[src/rtl/race_score_display_if.sv]
// Signal bundle between the game top level (master) and the race score display (slave).
// bcdValid is a one-cycle strobe with no back-pressure: it is high in the cycle the new hex digits first appear.
interface race_score_display_if;
    logic [7:0] secondsPassed;
    logic       raceFinished;
    logic       showBest;
    logic       clearBest;
    logic [6:0] hex0;
    logic [6:0] hex1;
    logic [6:0] hex2;
    logic [7:0] bestTime;
    logic       newRecord;
    logic       bcdValid;
    logic [1:0] fsm_state;

    modport master (
        output secondsPassed, raceFinished, showBest, clearBest,
        input  hex0, hex1, hex2, bestTime, newRecord, bcdValid, fsm_state
    );

    modport slave (
        input  secondsPassed, raceFinished, showBest, clearBest,
        output hex0, hex1, hex2, bestTime, newRecord, bcdValid, fsm_state
    );
endinterface

[src/rtl/race_score_display.sv]
// Race time / best time display: sequential shift-add-3 binary-to-BCD conversion driving
// three active-low 7-segment digits, plus a best-time record updated on each race finish.
module race_score_display (
    input logic Clock,
    input logic Reset,
    race_score_display_if.slave bus
);
    localparam int WIDTH  = 8;
    localparam int NSHIFT = WIDTH;
    localparam logic [6:0] SEG_BLANK = 7'b1111111;
    localparam logic [6:0] SEG_DASH  = 7'b0111111;

    typedef enum logic [1:0] {IDLE = 2'd0, SHIFT = 2'd1, LATCH = 2'd2} state_t;

    state_t             state, state_next;
    logic [WIDTH+11:0]  shreg, shreg_adj;
    logic [3:0]         cnt;
    logic               cap_sel, last_sel;
    logic [WIDTH-1:0]   cap_val, last_val, src;
    logic               load, shift_en, latch_en;
    logic [6:0]         hex0_q, hex1_q, hex2_q;
    logic [6:0]         hex0_d, hex1_d, hex2_d;
    logic [3:0]         dig_h, dig_t, dig_u;
    logic               dash;
    logic [WIDTH-1:0]   best_q;
    logic               new_record_q, fin_q, valid_q;
    logic               fin_rise, fin_fall;

    function automatic logic [3:0] add3(input logic [3:0] d);
        return (d >= 4'd5) ? d + 4'd3 : d;
    endfunction

    function automatic logic [6:0] seg(input logic [3:0] d);
        case (d)
            4'd0:    return 7'b1000000;
            4'd1:    return 7'b1111001;
            4'd2:    return 7'b0100100;
            4'd3:    return 7'b0110000;
            4'd4:    return 7'b0011001;
            4'd5:    return 7'b0010010;
            4'd6:    return 7'b0000010;
            4'd7:    return 7'b1111000;
            4'd8:    return 7'b0000000;
            4'd9:    return 7'b0010000;
            default: return SEG_BLANK;
        endcase
    endfunction

    always_comb src = bus.showBest ? best_q : bus.secondsPassed;

    always_ff @(posedge Clock) begin
        if (Reset) state <= IDLE;
        else       state <= state_next;
    end

    always_comb begin
        state_next = state;
        load       = 1'b0;
        shift_en   = 1'b0;
        latch_en   = 1'b0;
        case (state)
            IDLE: begin
                if ({bus.showBest, src} != {last_sel, last_val}) begin
                    load       = 1'b1;
                    state_next = SHIFT;
                end
            end
            SHIFT: begin
                shift_en = 1'b1;
                if (cnt == 4'(NSHIFT - 1)) state_next = LATCH;
            end
            LATCH: begin
                latch_en   = 1'b1;
                state_next = IDLE;
            end
            default: state_next = IDLE;
        endcase
    end

    // Only the three BCD nibbles are corrected; the binary part shifts through untouched.
    always_comb begin
        shreg_adj = {add3(shreg[WIDTH+11:WIDTH+8]), add3(shreg[WIDTH+7:WIDTH+4]),
                     add3(shreg[WIDTH+3:WIDTH]), shreg[WIDTH-1:0]};
        dig_h  = shreg[WIDTH+11:WIDTH+8];
        dig_t  = shreg[WIDTH+7:WIDTH+4];
        dig_u  = shreg[WIDTH+3:WIDTH];
        dash   = cap_sel && (cap_val == {WIDTH{1'b1}});
        hex2_d = dash ? SEG_DASH : ((dig_h == 4'd0) ? SEG_BLANK : seg(dig_h));
        hex1_d = dash ? SEG_DASH : ((dig_h == 4'd0 && dig_t == 4'd0) ? SEG_BLANK : seg(dig_t));
        hex0_d = dash ? SEG_DASH : seg(dig_u);
    end

    always_ff @(posedge Clock) begin
        if (Reset) begin
            shreg    <= '0;
            cnt      <= '0;
            cap_sel  <= 1'b0;
            cap_val  <= '0;
            last_sel <= 1'b0;
            last_val <= '0;
            hex0_q   <= 7'b1000000;
            hex1_q   <= SEG_BLANK;
            hex2_q   <= SEG_BLANK;
            valid_q  <= 1'b0;
        end else begin
            valid_q <= 1'b0;
            if (load) begin
                shreg   <= {12'b0, src};
                cnt     <= '0;
                cap_sel <= bus.showBest;
                cap_val <= src;
            end
            if (shift_en) begin
                shreg <= {shreg_adj[WIDTH+10:0], 1'b0};
                cnt   <= cnt + 4'd1;
            end
            if (latch_en) begin
                hex0_q   <= hex0_d;
                hex1_q   <= hex1_d;
                hex2_q   <= hex2_d;
                last_sel <= cap_sel;
                last_val <= cap_val;
                valid_q  <= 1'b1;
            end
        end
    end

    assign fin_rise = bus.raceFinished && !fin_q;
    assign fin_fall = !bus.raceFinished && fin_q;

    // clearBest outranks a finish in the same cycle; a tie with the record is not a new record.
    always_ff @(posedge Clock) begin
        if (Reset) begin
            fin_q        <= 1'b0;
            best_q       <= '1;
            new_record_q <= 1'b0;
        end else begin
            fin_q <= bus.raceFinished;
            if (bus.clearBest) begin
                best_q       <= '1;
                new_record_q <= 1'b0;
            end else if (fin_rise && (bus.secondsPassed < best_q)) begin
                best_q       <= bus.secondsPassed;
                new_record_q <= 1'b1;
            end else if (fin_fall) begin
                new_record_q <= 1'b0;
            end
        end
    end

    assign bus.hex0      = hex0_q;
    assign bus.hex1      = hex1_q;
    assign bus.hex2      = hex2_q;
    assign bus.bestTime  = best_q;
    assign bus.newRecord = new_record_q;
    assign bus.bcdValid  = valid_q;
    assign bus.fsm_state = state;
endmodule

[src/flat_wrapper.sv]
// flat-port wrapper written by rule: the top's interface ports become plain ports
module race_score_display_flat 
  (Clock, Reset, bus_secondsPassed, bus_raceFinished, bus_showBest, bus_clearBest, bus_hex0, bus_hex1, bus_hex2, bus_bestTime, bus_newRecord, bus_bcdValid, bus_fsm_state);
  race_score_display_if bus_i ();
  input logic Clock;
  input logic Reset;
  input wire logic [$bits(bus_i.secondsPassed)-1:0] bus_secondsPassed;
  input wire logic [$bits(bus_i.raceFinished)-1:0] bus_raceFinished;
  input wire logic [$bits(bus_i.showBest)-1:0] bus_showBest;
  input wire logic [$bits(bus_i.clearBest)-1:0] bus_clearBest;
  output wire logic [$bits(bus_i.hex0)-1:0] bus_hex0;
  output wire logic [$bits(bus_i.hex1)-1:0] bus_hex1;
  output wire logic [$bits(bus_i.hex2)-1:0] bus_hex2;
  output wire logic [$bits(bus_i.bestTime)-1:0] bus_bestTime;
  output wire logic [$bits(bus_i.newRecord)-1:0] bus_newRecord;
  output wire logic [$bits(bus_i.bcdValid)-1:0] bus_bcdValid;
  output wire logic [$bits(bus_i.fsm_state)-1:0] bus_fsm_state;
  assign bus_i.secondsPassed = bus_secondsPassed;
  assign bus_i.raceFinished = bus_raceFinished;
  assign bus_i.showBest = bus_showBest;
  assign bus_i.clearBest = bus_clearBest;
  assign bus_hex0 = bus_i.hex0;
  assign bus_hex1 = bus_i.hex1;
  assign bus_hex2 = bus_i.hex2;
  assign bus_bestTime = bus_i.bestTime;
  assign bus_newRecord = bus_i.newRecord;
  assign bus_bcdValid = bus_i.bcdValid;
  assign bus_fsm_state = bus_i.fsm_state;
  race_score_display u_core (.Clock(Clock), .Reset(Reset), .bus(bus_i));
endmodule
[config.mk]
export PLATFORM = asap7
export DESIGN_NAME = race_score_display_flat
export DESIGN_NICKNAME = d
export VERILOG_FILES = /design/src/rtl/race_score_display_if.sv /design/src/rtl/race_score_display.sv /design/src/flat_wrapper.sv
export SDC_FILE = /design/constraint.sdc
export NUM_CORES = 1
export LEC_CHECK = 0
export ABC_AREA = 1
export BUFFER_PORTS_ARGS = -buffer_cell BUFx2_ASAP7_75t_R
export CAP_MARGIN = 30
export CORE_ASPECT_RATIO = 1.1
export CORE_UTILIZATION = 40
export CORNER = WC
export DETAILED_ROUTE_END_ITERATION = 8
export GPL_TIMING_DRIVEN = 0
export SLEW_MARGIN = 20
export SYNTH_ARGS = -nofsm -noshare
export SYNTH_HDL_FRONTEND = slang
export SYNTH_SLANG_ARGS = --single-unit
[constraint.sdc]
# times in ps, capacitances in fF
create_clock -name Clock -period 620 [get_ports Clock]
set_input_delay 62 -clock Clock [delete_from_list [all_inputs] [get_ports Clock]]
set_output_delay 62 -clock Clock [all_outputs]
set_load 1 [all_outputs]
==> reports/qor.yml, run 1 <==
outcome:
  status: "complete, no violations"
clock_network:
  cts_tree: "done"
  clk_pin_slew_ps: 46
  clk_latency_ps: 99
  cts_root_buf: "BUFx4"
  cts_sinks: 97
  cts_max_level: 3
  cts_buffer_depth: 2
  cts_inserted_buffers: 9
  cts_resized: 0
critical_path:
  required_ps: 696
  path_class: "flip-flop to flip-flop"
  critPathMaxFanout: 10
  rrSetupSlack_ps: 36
  reg2reg_depth: 13
  cp-start-kind: "flip-flop"
  arrival_ps: 660
  end_kind: "flip-flop"
  timing.rr.start: "u_core.bus.bestTime[7]$_SDFFE_PP1P_"
  startpoint: "u_core.bus.bestTime[7]$_SDFFE_PP1P_"
sta:
  fmax_mhz: 1710
  clock_skew_ps: 7.42
  rsz0062_at_grt: "no"
  tightestPinTransition_ps: 142
  hold_slack_ps: 16.2
  finalSetupTns_ps: 0
  hold_viol: 0
  fin_crit_sh: 0.941
  finalMaxSlewViolations: 0
  fin_crit_ps: 584
  setup_viol: 0
  slew-limit-headroom: 0.557
pwr:
  sequentialPowerShare: 0.478
  internal-power_uw: 239
  combPwrFrac: 0.156
  power_switching_uw: 87.6
  p_leak_uw: 1.06
  power_density_nw_per_um2: 3750
  pwr-share-clk: 0.366
  switching_share: 0.267
  ir_drop_v: 0.00136
flow_run:
  drv_cap: 0
hold_path:
  worst_hold_path_type: "primary input to flip-flop"
floorplan:
  die-area_sq_um: 251
  die_y_um: 16.5
  die-width_um: 15.2
  initial_core_util: 0.407
  rows: 53
  io-pin-count: 46
  coreArea_sq_um: 188
routing:
  drtAntennaViolNets: 0
  drt-total-wl_um: 1450
  wire_per_inst_um: 1.83
  drc: 0
  vias_per_cell: 6.49
  drtIter0Drc: 147
  vias: 5150
  drt-pass1-iter-count: 4
global_route:
  grt_pass1_wl_um: 2350
  track_usage: 0.0737
  grt_overflow: 0
  grt_pass1_vias: 4980
  grt_max_degree: 18
synthesis:
  synth_seq_cells: 97
  syn_avg_cell_area_sq_um: 0.126
  syn_area_sq_um: 76.5
  ys_top_cells_by_area: "DFFHQNx1 (37%), NAND2x1 (9.1%), AOI21x1 (8.8%), OAI21x1 (6.7%), INVx1 (5.5%)"
  synth_top_area_frac: 0.370
  yosysSeqAreaShare: 0.370
  syn-num-nets: 621
  yosysWarnings: 1
  netlist_instances: 608
  ys_types: 36
  yosysTopAreaCell: "DFFHQNx1"
final_layout:
  drive_above_1_share: 0.255
  nNetsFinal: 695
  synthToLayoutAreaGrowth_pct: 14.2
  n_antenna_cell: 0
  final_cells: 793
placed_design:
  port_buffers: 43
  gp_congestion: 0.544
  dpl.hpwl_um: 1130
  dpl.cell_count: 757
how the worst min path moves through the flow:
stage	startpoint	to	depth (start not counted)
finish	bus_showBest	u_core.cap_sel$_SDFFE_PP0P_	4
global route	bus_raceFinished	u_core.fin_q$_SDFF_PP0_	3
CTS	bus_clearBest	u_core.bus.bestTime[7]$_SDFFE_PP1P_	3
detailed placement	u_core.shreg[6]$_SDFFE_PP0P_	u_core.shreg[6]$_SDFFE_PP0P_	1
global placement	u_core.shreg[0]$_SDFFE_PP0P_	u_core.shreg[0]$_SDFFE_PP0P_	1
floorplan	bus_raceFinished	u_core.fin_q$_SDFF_PP0_	1
critical path, cell delays in order (launching register included):
cell and delay (ps):
DFFHQNx1 99, INVx1 45, NAND2x1 36, AOI21x1 32, NOR2x2 26, NOR3x1 29, NAND3x1 24, AOI21x1 24
BUFx6f 41, NAND2x2 40, OAI21x1 68, AND2x4 48, NOR2x2 21, AOI21x1 25
cells in the final DEF (no fill, tap or decap), types with 3 or more instances in the layout:
| cell type | netlist | layout |
|---|---|---|
| AND2x2 | 13 | 13 |
| DFFHQNx1 | 97 | 97 |
| AO21x1 | 22 | 22 |
| NOR2x1 | 47 | 47 |
| INVx1 | 97 | 97 |
| XOR2x2 | 5 | 5 |
| BUFx12f | 3 | 3 |
| OR3x1 | 9 | 9 |
| OAI21x1 | 44 | 44 |
| BUFx4 | 0 | 9 |
| NOR2x2 | 3 | 3 |
| AOI221x1 | 6 | 6 |
| AO22x1 | 4 | 4 |
| AOI21x1 | 58 | 58 |
| OA211x2 | 3 | 3 |
| NAND2x2 | 8 | 8 |
| OA21x2 | 29 | 29 |
| NOR3x1 | 7 | 7 |
| NAND2x1 | 80 | 80 |
| OAI22x1 | 8 | 8 |
| AND3x1 | 8 | 8 |
| AO221x1 | 3 | 3 |
| AO32x1 | 12 | 12 |
| NAND3x1 | 5 | 5 |
| INVx2 | 4 | 4 |
| BUFx2 | 20 | 82 |
| BUFx24 | 0 | 3 |
power by group through the flow:
stage	clock [uW]	sequential (uW)	combinational [uW]
global route	126	157	54.1
finish	120	157	51.3
global placement	0	163	48.6
floorplan	0	163	40.6
detailed placement	0	163	48.7
CTS	121	157	49.6
metrics by stage:
| step | util | instance area (sq um) | power [uW] | worst slack (ps) |
|---|---|---|---|---|
| finish | 0.465 | 87.4 | 328 | 36.4 |
| global route | 0.465 | 87.4 | 337 | 6.52 |
| CTS | 0.461 | 86.5 | 328 | 2.92 |
| detailed placement | 0.440 | 82.7 | 212 | 11.7 |
| global placement | 0.440 | 82.7 | 212 | 13.8 |
| floorplan | - | 76.5 | 203 | 77.1 |
Yosys cell counts:
master / number
BUFx6f: 2
AO221x1: 3
AND3x1: 8
AOI221x1: 6
AND4x1: 1
AO22x1: 4
OR2x2: 1
NAND2x2: 8
NOR3x1: 7
OAI22x1: 8
AND2x4: 1
NOR2x1: 47
INVx3: 1
AOI21x1: 58
NAND3x1: 5
NOR2x2: 3
INVx5: 1
AO21x1: 22
XOR2x2: 5
BUFx3: 1
DFFHQNx1: 97
INVx2: 4
NAND2x1: 80
INVx1: 97
OAI21x1: 44
BUFx12f: 3
OR5x1: 1
OA211x2: 3
AOI22x1: 2
OR4x1: 1
AO32x1: 12
OR3x1: 9
OA21x2: 29
AND2x2: 13
BUFx2: 20
MAJx2: 1
metal layers:
metal | track usage | wire length, um | share of wire
M2 | 0.159 | 582 | 0.40
M4 | 0.0197 | 71 | 0.049
M5 | 0.0183 | 40 | 0.028
M3 | 0.159 | 756 | 0.52
M7 | 0 | 0 | 0
M6 | 0 | 0 | 0
cells by family (layout without fill, tap and decap cells):
family,count (synthesis),in the layout,share of synthesized area
AOI/OAI and AO/OA,191,191,0.290
xor gates and xnor gates,5,5,0.0105
adders and majority gates,1,1,0.00172
buffers and inverters,129,208,0.0951
DFF,97,97,0.370
and+or+nand+nor,185,185,0.233
cell type report:
type                       count  area [sq um]
buffer                        26          2.62
inverter                     103          4.65
sequential                    97          28.3
multi-input combinational    382          40.9
timing repair buffer          63          4.61
fill                         966           100
clock buffer                  13          2.43
clock inverter                 3         0.744
tap                          106          3.09
timing repair:
| item | 4_1_cts | 5_1_grt |
|---|---|---|
| endpoints found under the hold margin | 8 | 1 |
| hold buffers | 8 | 1 |
| setup endpoints to repair | 0 | 14 |
| setup buffers | 0 | 11 |
Power figures use the tool's default switching activity.
==> inputs of run 2 (changes only) <==
- ABC_AREA: 1 -> 0
==> run 2 against run 1 <==
Effect of this change: clock power fell by 22%; routed wire length fell by 10%; clock skew up 0.70 ps; register-to-register slack worse by 16 ps; highest routed layer unchanged; synthesized area fell by 5.0%; global-route usage decreased by 0.58 points; sequential share of layout area rose by 2.4 points.
==> reports/qor.yml, run 2 <==
floorplan:
  io-pin-count: 46
  initial_core_util: 0.404
  die-area_sq_um: 240
  rows: 52
  die_y_um: 16.1
  die-width_um: 14.8
  coreArea_sq_um: 180
placed_design:
  port_buffers: 44
  dpl.hpwl_um: 1000
  dpl.cell_count: 711
  gp_congestion: 0.535
sta:
  tightestPinTransition_ps: 133
  hold_viol: 0
  fmax_mhz: 1670
  finalSetupTns_ps: 0
  slew-limit-headroom: 0.583
  clock_skew_ps: 8.13
  fin_crit_ps: 599
  fin_crit_sh: 0.966
  setup_viol: 0
  finalMaxSlewViolations: 0
  rsz0062_at_grt: "no"
routing:
  vias: 4868
  vias_per_cell: 6.66
  drtAntennaViolNets: 0
  drc: 0
  drt-pass1-iter-count: 5
  drtIter0Drc: 77
  drt-total-wl_um: 1300
  wire_per_inst_um: 1.78
outcome:
  status: "complete, no violations"
final_layout:
  final_util: 0.452
  synthToLayoutAreaGrowth_pct: 11.8
  nFillCells: 926
  mostFrequentLayoutCell: "DFFHQNx1"
  most-common-layout-cells: "DFFHQNx1 (97), BUFx2 (83), INVx1 (62)"
  regArea_sq_um: 28.3
  nNetsFinal: 635
  n_antenna_cell: 0
  multi_input_area_sq_um: 37.7
  final_cells: 731
  drive_above_1_share: 0.370
synthesis:
  syn_avg_cell_area_sq_um: 0.129
  ys.flop_type: "DFFHQNx1"
  yosysTopAreaCell: "DFFHQNx1"
  yosysSeqAreaShare: 0.389
  ys_top_cells_by_area: "DFFHQNx1 (39%), NAND2x1 (6.0%), NOR2x1 (4.7%), OA21x2 (4.6%), OA211x2 (4.5%)"
  syn-num-nets: 576
  ys_types: 38
  synth_top_area_frac: 0.389
  synth_seq_cells: 97
  syn_area_sq_um: 72.7
  synth.most_common_cell: "DFFHQNx1"
  yosysWarnings: 1
  yosys-top-cells-count: "DFFHQNx1 (97), INVx1 (62), NAND2x1 (50)"
  netlist_instances: 563
  async_flop_share: 0
critical_path:
  timing.rr.start: "u_core.bus.bestTime[4]$_SDFFE_PP1P_"
  arrival_ps: 674
  cp-start-kind: "flip-flop"
  path_class: "flip-flop to flip-flop"
  critPathMaxFanout: 10
  reg2reg_depth: 10
  rrSetupSlack_ps: 21
  end_kind: "flip-flop"
  required_ps: 695
  r2r_end: "u_core.shreg[6]$_SDFFE_PP0P_"
pwr:
  pwr-share-clk: 0.334
  switching_share: 0.251
  internal-power_uw: 209
  p_leak_uw: 1.03
  sequentialPowerShare: 0.544
  combPwrFrac: 0.121
  power_density_nw_per_um2: 3450
  power_switching_uw: 70.2
  ir_drop_v: 0.00145
clock_network:
  clk_pin_slew_ps: 45
  cts_sinks: 97
  cts_tree: "done"
  cts_buffer_depth: 2
  cts_inserted_buffers: 9
  clk_latency_ps: 98
  cts_root_buf: "BUFx4"
  cts_max_level: 3
hold_path:
  holdCritStartpoint: "bus_clearBest"
  hold_depth: 2
  min_to: "u_core.bus.bestTime[7]$_SDFFE_PP1P_"
  worst_hold_path_type: "primary input to flip-flop"
global_route:
  grt_max_degree: 17
  grt_pass1_wl_um: 2170
  grt_pass1_vias: 4731
  track_usage: 0.0679
  grt_overflow: 0
flow_run:
  drv_cap: 0
run 2: cell types whose count changed in the layout (fill, tap and decap cells not counted), moves of 10 or more:
| cell | change |
|---|---|
| AOI21x1 | -51 |
| NAND2x1 | -30 |
| AO221x1 | +11 |
| OR3x1 | +27 |
| INVx1 | -35 |
| OA211x2 | +25 |
| OAI21x1 | -36 |
| OR2x2 | +10 |
| XNOR2x2 | +13 |
run 2: critical path, stage by stage, from the launching register on:
cell      delay, ps
DFFHQNx1        105
AO21x1           51
XNOR2x2          60
OR5x1            79
BUFx6f           38
OA21x2           44
BUFx6f           35
BUFx3            42
OR3x1            46
OA211x2          55
NOR2x1           16
run 2: final cells by class:
cell class              instances  share of cell area
plain buffers                  43              0.0458
clock buffers                  12              0.0206
clock inverters                 4             0.00449
inverters                      66              0.0363
multi-input cells             357               0.464
flip-flops and latches         97               0.348
well taps                     104              0.0373
repair buffers                 48              0.0431
run 2: worst max path at each step:
stage / from / to
final: u_core.bus.bestTime[4]$_SDFFE_PP1P_ / u_core.shreg[6]$_SDFFE_PP0P_
after global routing: u_core.bus.bestTime[4]$_SDFFE_PP1P_ / u_core.shreg[6]$_SDFFE_PP0P_
after CTS: u_core.bus.bestTime[6]$_SDFFE_PP1P_ / flip-flop
after detailed placement: u_core.bus.bestTime[1]$_SDFFE_PP1P_ / flip-flop
after global placement: u_core.bus.bestTime[1]$_SDFFE_PP1P_ / flip-flop
after floorplan: u_core.bus.bestTime[1]$_SDFFE_PP1P_ / flip-flop
run 2: repair_timing:
action / in CTS / in global routing
hold endpoints to repair: 1 / 0
hold buffers: 1 / 0
pin swaps: 1 / 0
setup buffers: 2 / 1
setup endpoints to repair: 4 / 3
gates resized for setup: 1 / 0
run 2: power by group through the flow:
stage | registers [uW] | logic (uW) | clock network [uW]
6_report | 152 | 34.0 | 93.6
5_1_grt | 153 | 35.8 | 99.4
4_1_cts | 152 | 34.1 | 95.3
3_5_place_dp | 159 | 33.6 | 0
3_3_place_gp | 159 | 33.4 | 0
2_1_floorplan | 158 | 27.6 | 0
run 2: metal layers:
layer  vias up  wire length (um)  global-route usage
M7           -                 0                   0
M6           0                 0                   0
M5           0                33              0.0223
M4          36                66              0.0187
M3         160               676               0.144
M2        2634               523               0.144
M1        2038                 -                   -
run 2: logic make-up (layout without fill, tap and decap cells):
group,count (synthesis),after routing,share of synthesized area
flip-flops,97,97,0.389
AO/OA/AOI/OAI,142,142,0.226
XOR/XNOR,18,18,0.0399
AND/OR/NAND/NOR,196,196,0.251
buffers and inverters,109,173,0.0915
adder cells (fa/ha/maj),1,1,0.00181
run 2: stage by stage:
step / worst slack [ps] / instance area [sq um] / hold WS [ps] / total power, uW
2_1_floorplan: 28.9 / 72.7 / 71.6 / 186
3_3_place_gp: 1.62 / 78.9 / 94.4 / 192
3_5_place_dp: -0.332 / 78.9 / 93.7 / 192
4_1_cts: 8.66 / 81.2 / 3.11 / 282
5_1_grt: 1.73 / 81.2 / 0.256 / 288
6_report: 20.8 / 81.2 / 6.55 / 280
==> inputs of run 3 (changes only) <==
- clock period: 620 -> 490 ps (I/O delays scaled with it)
==> run 3 against run 2 <==
Effect of this change: critical path depth up 1; total power rose by 25%; die area stayed put; the run now ends with negative setup slack unresolved; worst hold slack got worse by 2.2 ps; sequential power rose by 26%; design area up 6.2%; sequential share of layout area decreased by 2.0 points; flip-flop and latch count did not move; clock power grew 14%.
==> reports/qor.yml, run 3 (synthesized netlist as in run 2, its figures left out) <==
sta:
  setup_viol: 54
  clock_skew_ps: 7.76
  slew-limit-headroom: 0.584
  hold_viol: 0
  fin_crit_sh: 1.16
  fin_crit_ps: 570
  timing.final.ws_setup_ps: -80.5
  tightestPinTransition_ps: 133
  finalMaxSlewViolations: 0
  fmax_mhz: 1750
  rsz0062_at_grt: "yes"
outcome:
  violations: "negative setup slack"
  status: "finished, violations left"
clock_network:
  cts_max_level: 3
  cts_root_buf: "BUFx4"
  clk_latency_ps: 97
  cts_buffer_depth: 2
  cts_tree: "done"
  cts_inserted_buffers: 9
  cts_sinks: 97
  clk_pin_slew_ps: 44
routing:
  drtAntennaViolNets: 0
  vias_per_cell: 6.61
  drtIter0Drc: 85
  drt-pass1-iter-count: 3
  drt-total-wl_um: 1390
  wire_per_inst_um: 1.81
  drc: 0
  vias: 5082
critical_path:
  startpoint: "u_core.bus.bestTime[0]$_SDFFE_PP1P_"
  end_kind: "flip-flop"
  r2r_end: "u_core.shreg[6]$_SDFFE_PP0P_"
  reg2reg_depth: 11
  critPathMaxFanout: 5
  required_ps: 564
  arrival_ps: 645
  cp-start-kind: "flip-flop"
  timing.rr.start: "u_core.bus.bestTime[0]$_SDFFE_PP1P_"
  rrSetupSlack_ps: -80
  path_class: "flip-flop to flip-flop"
floorplan:
  rows: 52
  die_y_um: 16.1
  die-area_sq_um: 240
  io-pin-count: 46
  coreArea_sq_um: 180
  die-width_um: 14.8
  initial_core_util: 0.404
pwr:
  power_density_nw_per_um2: 4050
  p_leak_uw: 1.18
  ir_drop_v: 0.00145
global_route:
  grt_max_degree: 17
  grt_pass1_wl_um: 2250
  grt_pass1_vias: 4793
  grt_overflow: 0
  track_usage: 0.0712
placed_design:
  dpl.cell_count: 711
  port_buffers: 44
  dpl.hpwl_um: 993
  gp_congestion: 0.538
final_layout:
  drive_above_1_share: 0.424
  most-common-layout-cells: "DFFHQNx1 (97), BUFx2 (91), INVx1 (56)"
  final_cells: 769
  n_antenna_cell: 0
  final_util: 0.480
  nNetsFinal: 673
  mostFrequentLayoutCell: "DFFHQNx1"
  synthToLayoutAreaGrowth_pct: 18.8
flow_run:
  drv_cap: 0
hold_path:
  hold_depth: 4
  worst_hold_path_type: "primary input to flip-flop"
  min_to: "u_core.bus.bestTime[6]$_SDFFE_PP1P_"
  holdCritStartpoint: "bus_secondsPassed[6]"
==> run 3: worst max-delay path by stage <==
stage,end,slack (ps),cells past startpoint
2_1_floorplan,flip-flop,-86,10
3_3_place_gp,flip-flop,-118,10
3_5_place_dp,flip-flop,-121,10
4_1_cts,flip-flop,-82,10
5_1_grt,flip-flop,-94,10
6_report,u_core.shreg[6]$_SDFFE_PP0P_,-80,11
==> run 3: worst max-delay path: stages, from the launching register on <==
cell      delay [ps]
DFFHQNx1          91
AND2x2            44
OA21x2            42
OR3x1             44
OR5x1             69
BUFx6f            35
OA21x2            46
BUFx6f            36
BUFx12f           28
OR3x1             39
OA211x2           55
NOR2x1            16
==> run 3: timing repair <==
item	in CTS	in global routing
resized for setup	42	14
endpoints found under the hold margin	2	2
setup buffers	36	6
gates cloned	4	0
pin swaps	40	14
setup endpoints to repair	61	73
hold buffers	2	2
==> run 3: stage by stage <==
step	setup TNS (ps)	area [sq um]	total power, uW	hold WS [ps]	setup WS [ps]
floorplan	-1883	73.6	237	58.6	-85.7
global placement	-3207	79.9	244	89.0	-118
detailed placement	-3411	79.9	245	89.8	-121
CTS	-2494	85.6	351	0.0159	-82.2
global route	-3337	86.3	360	0.0347	-94.1
finish	-2567	86.3	350	4.37	-80.5
==> run 3: cell type report <==
type,count,area (sq um)
Fill cell,927,93.4
Multi-Input combinational cell,357,38.4
Sequential cell,97,28.3
Timing Repair Buffer,91,7.96
Buffer,37,3.60
Inverter,66,3.19
Tap cell,104,3.03
Clock buffer,11,1.33
Clock inverter,5,0.437
Timing Repair inverter,1,0.0583
==> run 3: per-layer routing <==
layer / track usage / wire length, um / share of wire
M7: 0 / 0 / 0
M3: 0.157 / 741 / 0.53
M5: 0.0192 / 30 / 0.022
M2: 0.150 / 547 / 0.39
M6: 0 / 0 / 0
M4: 0.0170 / 70 / 0.050
==> run 3: report_power, final <==
group	internal, uW	total (uW)	switching [uW]
sequential	189	192	3.36
combinational	24.8	49.8	24.1
clock	43.8	107	63.6
total	257	350	91.1
